--- config.mk ---
export PLATFORM = asap7
export DESIGN_NAME = uart_rx_ctrl
export DESIGN_NICKNAME = d
export VERILOG_FILES = /design/src/rtl/uart_rx_ctrl.sv
export SDC_FILE = /design/constraint.sdc
export NUM_CORES = 1
export LEC_CHECK = 0
export ABC_AREA = 1
export BUFFER_PORTS_ARGS = -buffer_cell BUFx2_ASAP7_75t_R
export CAP_MARGIN = 30
export CORE_UTILIZATION = 50
export CORNER = BC
export CTS_BUF_LIST = BUFx8_ASAP7_75t_R
export DETAILED_ROUTE_END_ITERATION = 8
export PLACE_DENSITY = 0.74
export SYNTH_ARGS = -nofsm -noshare
export SYNTH_HDL_FRONTEND = slang
export SYNTH_SLANG_ARGS = --single-unit
--- constraint.sdc ---
# times in ps, capacitances in fF
create_clock -name clk -period 171 [get_ports clk]
set_input_delay 51.3 -clock clk [delete_from_list [all_inputs] [get_ports clk]]
set_output_delay 51.3 -clock clk [all_outputs]
set_load 10 [all_outputs]
--- src/rtl/uart_rx_ctrl.sv ---
// UART receive frame sequencer: start detect, START/DATA/PARITY/STOP walk driven by sample_done.
// Optional break detection output is compiled in when RX_BREAK_DET_EN is defined.
module uart_rx_ctrl #(
  parameter int DATA_WIDTH = 8,
  parameter int PRESC_W    = 6
) (
  input  logic               clk,
  input  logic               rst,
  input  logic               RX_IN,
  input  logic [PRESC_W-1:0] prescale,
  input  logic               PAR_EN,
  input  logic               PAR_TYP,
  input  logic               sampled_bit,
  input  logic               sample_done,
  output logic [PRESC_W-1:0] edge_cnt,
  output logic               data_samp_en,
  output logic               deser_en,
  output logic               data_valid,
  output logic               par_err,
  output logic               stp_err,
`ifdef RX_BREAK_DET_EN
  output logic               break_det,
`endif
  output logic               busy
);

  localparam int BIT_W = (DATA_WIDTH > 1) ? $clog2(DATA_WIDTH) : 1;

  typedef enum logic [2:0] {IDLE, START, DATA, PARITY, STOP} state_t;

  state_t             state, state_nxt;
  logic [BIT_W-1:0]   bit_cnt, bit_cnt_nxt;
  logic [PRESC_W-1:0] presc_q, presc_nxt, edge_nxt;
  logic               par_en_q, par_en_nxt, par_typ_q, par_typ_nxt;
  logic               acc, acc_nxt, perr, perr_nxt;
  logic               deser_nxt, dv_nxt, pe_nxt, se_nxt;
`ifdef RX_BREAK_DET_EN
  logic               zero_q, zero_nxt, bd_nxt;
`endif

  function automatic logic presc_legal(input logic [PRESC_W-1:0] p);
    return (p == PRESC_W'(4)) || (p == PRESC_W'(8)) ||
           (p == PRESC_W'(16)) || (p == PRESC_W'(32));
  endfunction

  // NOTE: every always_comb output gets a default first so no path can infer a latch.
  always_comb begin
    state_nxt   = state;
    bit_cnt_nxt = bit_cnt;
    presc_nxt   = presc_q;
    par_en_nxt  = par_en_q;
    par_typ_nxt = par_typ_q;
    acc_nxt     = acc;
    perr_nxt    = perr;
    deser_nxt   = 1'b0;
    dv_nxt      = 1'b0;
    pe_nxt      = 1'b0;
    se_nxt      = 1'b0;
`ifdef RX_BREAK_DET_EN
    zero_nxt    = zero_q;
    bd_nxt      = 1'b0;
`endif
    unique case (state)
      IDLE: begin
        if (!RX_IN && presc_legal(prescale)) begin
          state_nxt   = START;
          presc_nxt   = prescale;
          par_en_nxt  = PAR_EN;
          par_typ_nxt = PAR_TYP;
        end
      end
      START: begin
        if (sample_done) begin
          if (sampled_bit) begin
            state_nxt = IDLE;
          end else begin
            state_nxt   = DATA;
            bit_cnt_nxt = '0;
            acc_nxt     = 1'b0;
            perr_nxt    = 1'b0;
`ifdef RX_BREAK_DET_EN
            zero_nxt    = 1'b1;
`endif
          end
        end
      end
      DATA: begin
        if (sample_done) begin
          deser_nxt = 1'b1;
          acc_nxt   = acc ^ sampled_bit;
`ifdef RX_BREAK_DET_EN
          zero_nxt  = zero_q & ~sampled_bit;
`endif
          if (bit_cnt == BIT_W'(DATA_WIDTH - 1)) begin
            state_nxt = par_en_q ? PARITY : STOP;
          end else begin
            bit_cnt_nxt = bit_cnt + BIT_W'(1);
          end
        end
      end
      PARITY: begin
        if (sample_done) begin
          perr_nxt  = sampled_bit ^ acc ^ par_typ_q;
          state_nxt = STOP;
        end
      end
      STOP: begin
        if (sample_done) begin
          se_nxt    = ~sampled_bit;
          pe_nxt    = perr;
          dv_nxt    = sampled_bit & ~perr;
`ifdef RX_BREAK_DET_EN
          bd_nxt    = ~sampled_bit & zero_q;
`endif
          state_nxt = IDLE;
        end
      end
      default: state_nxt = IDLE;
    endcase

    // Free-running oversample index; bit boundaries come from sample_done, not from here.
    if (state == IDLE || state_nxt == IDLE) begin
      edge_nxt = '0;
    end else if (edge_cnt == presc_q - PRESC_W'(1)) begin
      edge_nxt = '0;
    end else begin
      edge_nxt = edge_cnt + PRESC_W'(1);
    end
  end

  // NOTE: sequential state uses non-blocking assignments so every flop samples pre-edge values.
  always_ff @(posedge clk or posedge rst) begin
    if (rst) begin
      state        <= IDLE;
      bit_cnt      <= '0;
      presc_q      <= '0;
      par_en_q     <= 1'b0;
      par_typ_q    <= 1'b0;
      acc          <= 1'b0;
      perr         <= 1'b0;
      edge_cnt     <= '0;
      data_samp_en <= 1'b0;
      deser_en     <= 1'b0;
      data_valid   <= 1'b0;
      par_err      <= 1'b0;
      stp_err      <= 1'b0;
      busy         <= 1'b0;
`ifdef RX_BREAK_DET_EN
      zero_q       <= 1'b0;
      break_det    <= 1'b0;
`endif
    end else begin
      state        <= state_nxt;
      bit_cnt      <= bit_cnt_nxt;
      presc_q      <= presc_nxt;
      par_en_q     <= par_en_nxt;
      par_typ_q    <= par_typ_nxt;
      acc          <= acc_nxt;
      perr         <= perr_nxt;
      edge_cnt     <= edge_nxt;
      data_samp_en <= (state_nxt != IDLE);
      deser_en     <= deser_nxt;
      data_valid   <= dv_nxt;
      par_err      <= pe_nxt;
      stp_err      <= se_nxt;
      busy         <= (state_nxt != IDLE);
`ifdef RX_BREAK_DET_EN
      zero_q       <= zero_nxt;
      break_det    <= bd_nxt;
`endif
    end
  end

endmodule
# ---- Yosys cells after proc, flatten, opt, wreduce, memory -nomap -nowiden
# Cells that the tools add are included.
dict set report totals {
  in_bits 13
  ff_bits 27
  elab_cells 81
  output_inout_bits 12
}
dict set report op_classes {
  bitwise_logic 5
  n_eq_ne 15
  muxes 30
  addsub 3
  reduce_logical 15
}
# operator n
set op_table {}
lappend op_table {{2-to-1 mux 3 bit} 11}
lappend op_table {{one-hot mux 3 bit (5 select lines)} 1}
lappend op_table {{2-to-1 mux 1 bit} 12}
lappend op_table {{2-to-1 mux 6 bit} 2}
lappend op_table {{!= test 2 bit, second input constant} 5}
lappend op_table {{AND reduction 4 bit} 2}
lappend op_table {{adder 6 x 1 -> 6 bit, second input constant} 1}
lappend op_table {{equality test 3 x 2 -> 1 bit, second input constant} 2}
lappend op_table {{equality test 3 bit, second input constant} 2}
lappend op_table {{equality test 6 x 3 -> 1 bit, second input constant} 1}
lappend op_table {{equality test 6 x 4 -> 1 bit, second input constant} 1}
lappend op_table {{equality test 6 x 5 -> 1 bit, second input constant} 1}
lappend op_table {{equality test 6 bit} 1}
lappend op_table {{equality test 6 bit, second input constant} 1}
lappend op_table {{zero test 3 bit} 2}
lappend op_table {{one-hot mux 3 bit (2 select lines)} 1}
lappend op_table {{subtractor 6 x 1 -> 6 bit, second input constant} 1}
lappend op_table {{AND reduction 5 bit} 1}
lappend op_table {{logical OR 1 bit} 4}
lappend op_table {{one-hot mux 1 bit (2 select lines)} 2}
lappend op_table {{nonzero test 2 bit} 2}
lappend op_table {{adder 3 x 1 -> 3 bit, second input constant} 1}
lappend op_table {{equality test 3 x 1 -> 1 bit, second input constant} 1}
lappend op_table {{nonzero test 3 bit} 1}
lappend op_table {{other kinds (7)} 9}

# ---- Logic depth before layout (Yosys ltp)
# Gate-level depths: netlist of the first run.
dict set report logic_depth {
  word_depth 10
  mapped_depth 9
  mapped_depth_nobuf 9
}

# ---- Least setup slack after synthesis of the first run
# Ideal clock, no wire load.
dict set report synth_path {
  path_kind {register to register}
  startpoint {reg edge_cnt[0]}
  endpoint {reg edge_cnt[0]}
  setup_ps 15.1
  n_path_buf 0
  period_less_slack_ps 199.4
  stages_incl_launch_ff 9
  required_ps 155.9
  slack_ps -28.4
  arrival_time_ps 184.4
  cell_sequence {DFFASRHQNx1 > INVx1 > NAND2x1 > NOR2x1 > NOR2x1 > AOI21x1 > NAND2x1 > OAI21x1 > NOR2x1}
}
dict set report synth_via {
  elab_chain_cells 3
  word_cells_on_any_way 4
  cone_classes {1 x add/sub; 1 x eq/ne; 2 x mux}
}
# element line
set synth_lines {}
lappend synth_lines {{from (decl)} 15} ;# output logic [PRESC_W-1:0] edge_cnt,
lappend synth_lines {{from (signal assigned)} 160} ;# edge_cnt <= edge_nxt;
lappend synth_lines {{adder 6 x 1 -> 6 bit / equality test 6 bit (equally long branches)} {127, 124}}
lappend synth_lines {{2-to-1 mux 6 bit (*)} 124} ;# end else if (edge_cnt == presc_q - PRESC_W'(1)) begin
lappend synth_lines {{2-to-1 mux 6 bit (*)} 122} ;# if (state == IDLE || state_nxt == IDLE) begin
lappend synth_lines {{net edge_nxt[0]} 33} ;# logic [PRESC_W-1:0] presc_q, presc_nxt, edge_nxt;
# Mark *: on every way through the listed nets, which the timed path passes. The rest lies on a longest branch.
# A chain may end at the register's enable or synchronous reset.

# ---- Worst setup path after layout of the first run
dict set report layout_path {
  startpoint {reg state[2]}
  endpoint {reg edge_cnt[5]}
}
dict set report layout_via {
  elab_chain_cells 6
  word_cells_on_any_way 15
  cone_classes {4 x eq/ne; 8 x mux; 3 x reduce/logical}
}
# element line
set layout_lines {}
lappend layout_lines {{from (decl)} 31} ;# state_t state, state_nxt;
lappend layout_lines {{from (signal assigned)} 153} ;# state <= state_nxt;
lappend layout_lines {{2-to-1 mux 3 bit} 94} ;# if (bit_cnt == BIT_W'(DATA_WIDTH - 1)) begin
lappend layout_lines {{2-to-1 mux 3 bit} 88} ;# if (sample_done) begin
lappend layout_lines {{one-hot mux 3 bit (5 select lines) (*)} 63} ;# unique case (state)
lappend layout_lines {{net state_nxt[2]} 31}
lappend layout_lines {{zero test 3 bit (*)} 122}
lappend layout_lines {{logical OR 1 bit (*)} 122}
lappend layout_lines {{2-to-1 mux 6 bit (*)} 122}
lappend layout_lines {{net edge_nxt[5]} 33}
# Marks and branches as above.

==> results of run 1 <==
routing by layer:
layer  track usage [%]  share of wire [%]
M7                   0                  0
M6                   0                  0
M5                1.97                3.2
M4                1.84                6.2
M3                13.6                 52
M2                13.9                 38
worst max-delay path, delay by kind of cell, from the launching register on:
kind	cells	cell delay (ps)
AOI/OAI and AO/OA	2	31
buffers and inverters	1	22
DFF	1	57
and+or+nand+nor	4	54
final timing paths:
check	endpoint	slack, ps
worst min-delay path	par_en_q	29
worst min register to register	acc	40
worst max-delay path	edge_cnt[5]	-9
max in group asynchronous	busy	117
worst max register to register	edge_cnt[5]	-9
min in group asynchronous	data_valid	37
per-stage QoR:
stage | hold slack, ps | setup slack, ps
3_3_place_gp | 39.0 | -8.98
3_5_place_dp | 39.6 | -12.3
6_report | 29.4 | -9.11
2_1_floorplan | 37.6 | -2.33
5_1_grt | 28.5 | -14.1
4_1_cts | 29.2 | -9.24
sequential cells by signal (all words and copies together), names as in the netlist, 3 cells and up:
name      flops
state         3
edge_cnt      6
presc_q       6
bit_cnt       3
cell usage after synthesis, types with 4 or more instances:
library cell,number,area share (%)
NOR2x1,25,8.3
XOR2x2,9,5.4
NAND2x1,29,9.6
INVx1,27,4.5
NOR3x1,4,2.4
XNOR2x2,5,3.0
AOI21x1,5,2.2
OAI21x1,15,6.6
AND3x1,4,1.3
OA21x2,8,3.1
DFFASRHQNx1,27,39
AND2x2,7,2.3
cell usage in the layout, fill, tap and decap left out, types with 3 or more instances in the layout:
cell,instances
OA21x2,8
AND2x2,7
INVx2,7
BUFx2,18
AND3x1,4
AOI21x1,5
NAND2x2,7
NOR2x1,22
XOR2x2,9
BUFx3,43
DFFASRHQNx1,27
BUFx8,3
BUFx6f,6
INVx1,22
XNOR2x2,5
NAND2x1,24
NOR2x2,4
NOR3x1,3
OAI21x1,15
TIEHIx1,27
layout make-up:
type                    instances  area, sq um  share of cell area (%)
multi-input cells             128         14.8                    40.8
flip-flops and latches         27         10.2                    28.3
repair buffers                 69         6.18                    17.1
inverters                      32         1.71                    4.72
well taps                      52         1.52                    4.19
tie cells                      27         1.18                    3.26
clock buffers                   3        0.525                    1.45
clock inverters                 1       0.0583                   0.161
report_power, final:
part	internal (mW)	switching (mW)
registers	0.272	0.0628
logic	0.274	0.300
clock network	0.0819	0.0750
total	0.628	0.438
logic make-up after synthesis:
logic type	synth area share, %
AOI/OAI and AO/OA	14.6
xor gates and xnor gates	8.47
buffers and inverters	7.76
DFF	38.6
other	0.165
and+or+nand+nor	30.4
what timing repair did:
item / in CTS / in global routing
gates cloned: 0 / 1
gates resized for setup: 13 / 10
pin swaps: 2 / 11
endpoints found under the setup margin: 16 / 20
setup buffers: 9 / 6
==> results_dict.tcl, run 1 <==
set metrics [dict create \
    rsz0062_at_grt "true" \
    leakagePower_nw 22.6 \
    setup_slack_ps -9.11 \
    worstPathRequired_ps 192 \
    drv_slew 0 \
    async_flop_share_pct 100 \
    cp_common_cell "OAI21x1" \
    final_util_pct 71.2 \
    clk_path_buf_depth 2 \
    drtPass1Iterations 3 \
    ys.flop_type "DFFASRHQNx1" \
    drive_gt1_share_pct 44.6 \
    cts_tree "done" \
    dpl_cell_area_sq_um 33.5 \
    maxCapViolations 0 \
    grt_pass1_wl_um 733 \
    grt_pass1_vias 1723 \
    setup_violations 9 \
    ff2ff_path_depth 7 \
    wl_m3_um 226 \
    worst_slew_pin_slew_ps 62.5 \
    finalNetCount 301 \
    reg2reg_from "state[2]" \
    htreeDepth 1 \
    grt_util_all_layers_pct 6.46 \
    drt_iter0_drc 11 \
    core_sq_um 50.8 \
    min_period_ps 180 \
    ys_seq_area_share_pct 38.6 \
    status "finished with violations" \
    instances_no_fill 339 \
    dp.final_hpwl_um 338 \
    fillers 284 \
    routed-wl-m4_um 27 \
    path_cells "BUFx3 -> AND3x1 -> AND2x4 -> NOR2x2 -> OAI21x1 -> OAI21x1 -> NOR2x1" \
    die_h_um 9.28 \
    netlist_instances 192 \
    gp_congestion 0.505 \
    synth.distinct_cells 29 \
    violations "setup timing" \
    totalNegativeSetupSlack_ps -54.9 \
    grt-ovfl-total 0 \
    stdcell_area_sq_um 36.2 \
    syn_to_final_growth_pct 36.5 \
    vias 1794 \
    grt_max_degree 28 \
    post-route-period-util_pct 105 \
    skew_ps 2.46 \
    slowest_delay_ps 57 \
    portBuffers 24 \
    avgSynthCellArea_sq_um 0.138 \
    hold_viol_final 0 \
    ys_warn_count 1 \
    rows 26 \
    fp.dieW_um 9.28 \
    wl_um 434 \
    power_mw 1.07 \
    dieArea_sq_um 86.1 \
    critPathLaunch "state[2]" \
    ys_ff_latch 27 \
    root_buffer "BUFx8" \
    p_per_area_nw_per_um2 29500 \
    wl_per_cell_um 1.28 \
    cp-start-kind "flop" \
    endpoint_kind "flop" \
    path_max_fanout 6 \
    start_util_pct 52.2 \
    wl_m2_um 165 \
    path_clk_slew_ps 14 \
    synth_area_sq_um 26.5 \
    arrival_ps 202 \
    dp_cells 319 \
    drc 0 \
    crit_slowest_cell "DFFASRHQNx1" \
    drt.antenna.violating_nets 0 \
    postCtsHoldBufs 0 \
    hold_path_depth 2 \
    cts.sinks 27 \
    critical_path_class "reg -> reg" \
    vdd_ir_drop_max_mv 6.86 \
    cts_buffers 3 \
    relSlewSlack_pct 80.5 \
    num_io_pins 25 \
    hp-class "in -> reg" \
    via_per_inst 5.29 \
    max_freq_mhz 5550 \
    antenna_cells 0 \
    insertion_delay_ps 36 \
    hp-start "PAR_EN" \
]
Note: power is estimated with default switching activity, not from simulation.
==> inputs of run 2 (changes only) <==
--- a/config.mk
+++ b/config.mk
@@ -12,7 +12,7 @@
 export CORNER = BC
 export CTS_BUF_LIST = BUFx8_ASAP7_75t_R
 export DETAILED_ROUTE_END_ITERATION = 8
-export PLACE_DENSITY = 0.74
+export PLACE_DENSITY = 0.7
 export SYNTH_ARGS = -nofsm -noshare
 export SYNTH_HDL_FRONTEND = slang
 export SYNTH_SLANG_ARGS = --single-unit
==> results_dict.tcl, run 2 (same netlist as run 1, synthesis figures left out) <==
set metrics [dict create \
    fp.dieW_um 9.28 \
    routed-wl-m4_um 22 \
    combPwrFrac_pct 52.8 \
    clk_path_buf_depth 2 \
    hp-class "in -> reg" \
    final_cell_mix "31 x BUFx3, 28 x NAND2x1, 27 x DFFASRHQNx1, 27 x TIEHIx1" \
    ff_latch_area_sq_um 10.2 \
    dpl_cell_area_sq_um 32.7 \
    drive_gt1_share_pct 40.2 \
    endpoint_kind "flop" \
    via_per_inst 5.32 \
    skew_ps 1.59 \
    rsz0062_at_grt "true" \
    grt_util_all_layers_pct 6.00 \
    use_m2_pct 12.3 \
    p_per_area_nw_per_um2 29200 \
    p_switching_uw 418 \
    wl_um 384 \
    maxCapViolations 0 \
    grt_max_degree 28 \
    final_util_pct 68.8 \
    min_period_ps 178 \
    grt-ovfl-total 0 \
    seqPwrFrac_pct 32.5 \
    power.share.switching_pct 41.0 \
    drc 0 \
    cts.sinks 27 \
    setup_violations 6 \
    root_buffer "BUFx8" \
    worstPathRequired_ps 192 \
    use_m4_pct 1.56 \
    postCtsHoldBufs 0 \
    busiest_layer "M3" \
    dp.final_hpwl_um 322 \
    status "finished with violations" \
    wl_m3_um 205 \
    setup_slack_ps -6.91 \
    insertion_delay_ps 35 \
    critical_path_class "reg -> reg" \
    die_h_um 9.28 \
    core_sq_um 50.8 \
    wl_per_cell_um 1.17 \
    portBuffers 24 \
    cts_tree "done" \
    finalNetCount 290 \
    htreeDepth 1 \
    p_clk_share_pct 14.7 \
    grt_use_m3_pct 13.2 \
    antenna_cells 0 \
    arrival_ps 199 \
    violations "setup timing" \
    max_freq_mhz 5620 \
    relSlewSlack_pct 81.2 \
    reg_top3 "edge_cnt x6, presc_q x6" \
    p_int_uw 602 \
    grt_pass1_wl_um 695 \
    leakagePower_nw 21.1 \
    multi_input_area_sq_um 14.5 \
    instances_no_fill 328 \
    vias 1746 \
    drtPass1Iterations 2 \
    dieArea_sq_um 86.1 \
    gp_congestion 0.518 \
    post-route-period-util_pct 104 \
    start_util_pct 52.2 \
    cts_buffers 3 \
    cp-start-kind "flop" \
    path_max_fanout 6 \
    stdcell_area_sq_um 35.0 \
    worst_slew_pin_slew_ps 60.2 \
    grt_pass1_vias 1744 \
    syn_to_final_growth_pct 31.9 \
    rows 26 \
    layout_commonest_cell "BUFx3" \
    fillers 291 \
    hold_viol_final 0 \
    drt.antenna.violating_nets 0 \
    drv_slew 0 \
    wl_m2_um 140 \
    path_clk_slew_ps 13 \
    dp_cells 310 \
    num_io_pins 25 \
    vdd_ir_drop_max_mv 6.67 \
    drt_iter0_drc 16 \
]
-- run 2: cell types whose count changed in the layout (fill, tap and decap cells not counted) --
| cell | change |
|---|---|
| BUFx3 | -12 |
| NAND2x1 | +4 |
| NAND2x2 | -4 |
| BUFx6f | +1 |
| INVx1 | +1 |
| INVx2 | -1 |
| NOR2x1 | +1 |
| NOR2x2 | -1 |
-- run 2: timing repair --
action	in CTS	in global routing
resized for setup	13	6
pin swaps	1	14
endpoints found under the setup margin	15	16
setup buffers	10	4
-- run 2: final timing paths --
check | start | end | slack, ps | cells after the start
min | PAR_TYP | par_typ_q | 30 | 2
max reg2reg | state[0] | edge_cnt[2] | -7 | 7
min in group asynchronous | rst | par_typ_q | 36 | 3
max | state[0] | edge_cnt[2] | -7 | 7
max in group asynchronous | rst | bit_cnt[1] | 119 | 3
min reg2reg | acc | acc | 39 | 1
-- run 2: power groups by stage --
stage          Clock (mW)  Combinational (mW)  Sequential [mW]
2_1_floorplan           0               0.420            0.343
3_3_place_gp            0               0.514            0.336
3_5_place_dp            0               0.516            0.336
4_1_cts             0.152               0.531            0.333
5_1_grt             0.159               0.561            0.335
6_report            0.150               0.539            0.331
-- run 2: final cells by class --
class,instances,share of cell area (%)
Clock buffer,3,1.50
Clock inverter,1,0.125
Inverter,32,4.88
Multi-Input combinational cell,128,41.4
Sequential cell,27,29.3
Tap cell,52,4.34
Tie cell,27,3.38
Timing Repair Buffer,58,15.1
-- run 2: layer usage --
metal / vias to the layer above / share of wire, %
M1: 730 / -
M2: 939 / 36
M3: 57 / 53
M4: 20 / 5.7
M5: 0 / 4.2
M6: 0 / 0
M7: - / 0
-- run 2: metrics by stage --
stage	hold WS, ps	worst slack [ps]	TNS, ps	power [mW]
after floorplan	37.6	-2.33	-11.5	0.763
after detailed placement	39.0	-14.6	-117	0.852
final	29.7	-6.91	-37.5	1.02
after global routing	29.2	-14.3	-96.9	1.06
after CTS	30.2	-7.31	-41.4	1.02
after global placement	38.7	-11.9	-104	0.850
-- run 2: worst max-delay path: stages, from the launching register on --
cell         delay (ps)
DFFASRHQNx1          55
INVx2                14
BUFx3                17
AOI211x1             13
AOI21x1              14
NAND3x1              17
OAI21x1              22
NOR2x1               11
==> inputs of run 3 (changes only) <==
--- a/config.mk
+++ b/config.mk
@@ -6,13 +6,13 @@
 export NUM_CORES = 1
 export LEC_CHECK = 0
 export ABC_AREA = 1
-export BUFFER_PORTS_ARGS = -buffer_cell BUFx2_ASAP7_75t_R
 export CAP_MARGIN = 30
 export CORE_UTILIZATION = 50
 export CORNER = BC
 export CTS_BUF_LIST = BUFx8_ASAP7_75t_R
 export DETAILED_ROUTE_END_ITERATION = 8
-export PLACE_DENSITY = 0.7
+export DONT_BUFFER_PORTS = 1
+export PLACE_DENSITY = 0.66
 export SYNTH_ARGS = -nofsm -noshare
 export SYNTH_HDL_FRONTEND = slang
 export SYNTH_SLANG_ARGS = --single-unit
==> results_dict.tcl, run 3 (same netlist as run 1, synthesis figures left out) <==
set metrics [dict create \
    drv_slew 0 \
    rows 26 \
    gp_congestion 0.535 \
    p_per_area_nw_per_um2 31000 \
    antenna_cells 0 \
    dpl_cell_area_sq_um 31.6 \
    syn_to_final_growth_pct 25.2 \
    core_sq_um 50.8 \
    path_max_fanout 6 \
    crit_slowest_cell "DFFASRHQNx1" \
    path_clk_slew_ps 14 \
    relSlewSlack_pct 79.6 \
    grt_pass1_vias 1653 \
    status "finished with violations" \
    post-route-period-util_pct 104 \
    skew_ps 1.97 \
    drive_gt1_share_pct 35.6 \
    fillers 275 \
    drt.antenna.violating_nets 0 \
    via_per_inst 5.53 \
    path_cells "INVx2 -> NAND3x1 -> NOR2x1 -> AOI21x1 -> NAND3x1 -> OAI21x1 -> NOR2x1" \
    drc 0 \
    wl_um 419 \
    start_util_pct 52.2 \
    totalNegativeSetupSlack_ps -42.4 \
    grt_util_all_layers_pct 6.32 \
    hp-class "in -> reg" \
    cts.sinks 27 \
    hold_viol_final 0 \
    vdd_ir_drop_max_mv 6.80 \
    leakagePower_nw 19.4 \
    final_util_pct 65.3 \
    htreeDepth 1 \
    setup_slack_ps -7.04 \
    worst_slew_pin_slew_ps 65.4 \
    drt_iter0_drc 12 \
    root_buffer "BUFx8" \
    final_cell_mix "28 x NAND2x1, 28 x BUFx3, 27 x DFFASRHQNx1, 27 x TIEHIx1" \
    dieArea_sq_um 86.1 \
    worstPathRequired_ps 200 \
    grt_pass1_wl_um 715 \
    reg_top3 "edge_cnt x6, presc_q x6" \
    portBuffers 0 \
    arrival_ps 207 \
    clk_path_buf_depth 2 \
    grt-ovfl-total 0 \
    dp.final_hpwl_um 343 \
    critPathLaunch "state[0]" \
    setup_violations 8 \
    stdcell_area_sq_um 33.2 \
    cts_buffers 3 \
    violations "setup timing" \
    wl_per_cell_um 1.37 \
    vias 1687 \
    fp.dieW_um 9.28 \
    insertion_delay_ps 35 \
    finalNetCount 267 \
    hp-start "sampled_bit" \
    endpoint_kind "flop" \
    num_io_pins 25 \
    die_h_um 9.28 \
    drtPass1Iterations 4 \
    min_period_ps 178 \
    rsz0062_at_grt "true" \
    power_mw 1.03 \
    critical_path_class "reg -> reg" \
    maxCapViolations 0 \
    reg2reg_from "state[0]" \
    grt_max_degree 28 \
    cp-start-kind "flop" \
    max_freq_mhz 5620 \
    cts_tree "done" \
    slowest_delay_ps 56 \
]
==> run 3: changes by cell type in the layout (fill, tap and decap cells not counted) <==
cell and change:
NOR2x2 +1, INVx1 -1, BUFx2 -18, BUFx6f -2, INVx3 +1, BUFx3 -3
NOR2x1 -1
==> run 3: layer usage <==
layer / vias to the layer above / track usage, % / routed length [um]
M1: 684 / - / -
M3: 70 / 12.8 / 207
M4: 14 / 2.69 / 38
M7: - / 0 / 0
M5: 0 / 1.53 / 10
M6: 0 / 0 / 0
M2: 919 / 13.8 / 161
==> run 3: final cells by class <==
type                            instances  area [sq um]  area share (%)
Clock buffer                            3         0.525            1.58
Clock inverter                          1        0.0437           0.132
Inverter                               32          1.74            5.23
Multi-Input combinational cell        128          14.5            43.8
Sequential cell                        27          10.2            30.8
Tap cell                               52          1.52            4.57
Tie cell                               27          1.18            3.56
Timing Repair Buffer                   35          3.41            10.3
==> run 3: critical path, delay by kind of cell, from the launching register on <==
| family | cells | cell delay, ps |
|---|---|---|
| AND/OR/NAND/NOR | 4 | 58 |
| flip-flops | 1 | 56 |
| AO/OA/AOI/OAI | 2 | 41 |
| buffers and inverters | 1 | 14 |
==> run 3: power by group <==
group | internal, mW | switching, mW | total, mW
clock network | 0.0814 | 0.0725 | 0.154
registers | 0.272 | 0.0576 | 0.330
logic | 0.252 | 0.291 | 0.544
total | 0.606 | 0.421 | 1.03
==> run 3: final timing paths <==
path	end	slack (ps)	depth (start not counted)
max in group asynchronous	presc_q[2]	130	2
min reg2reg	acc	39	1
max	edge_cnt[1]	-7	7
max reg2reg	edge_cnt[1]	-7	7
min	data_valid	14	1
min in group asynchronous	stp_err	25	2
==> run 3: repair_timing <==
item                       in CTS  in global routing
resized for setup               8                  4
setup buffers                   7                  1
pin swaps                       2                  3
gates cloned                    0                  0
hold buffers                    0                  0
setup endpoints to repair      15                 17
==> run 3: metrics by stage <==
stage          cells  setup WS, ps  hold slack (ps)
5_1_grt          305         -14.3             12.8
3_3_place_gp     293         -8.77             38.6
3_5_place_dp     293         -8.85             39.0
6_report         305         -7.04             14.0
2_1_floorplan    218         -2.33             37.6
4_1_cts          304         -7.18             13.6
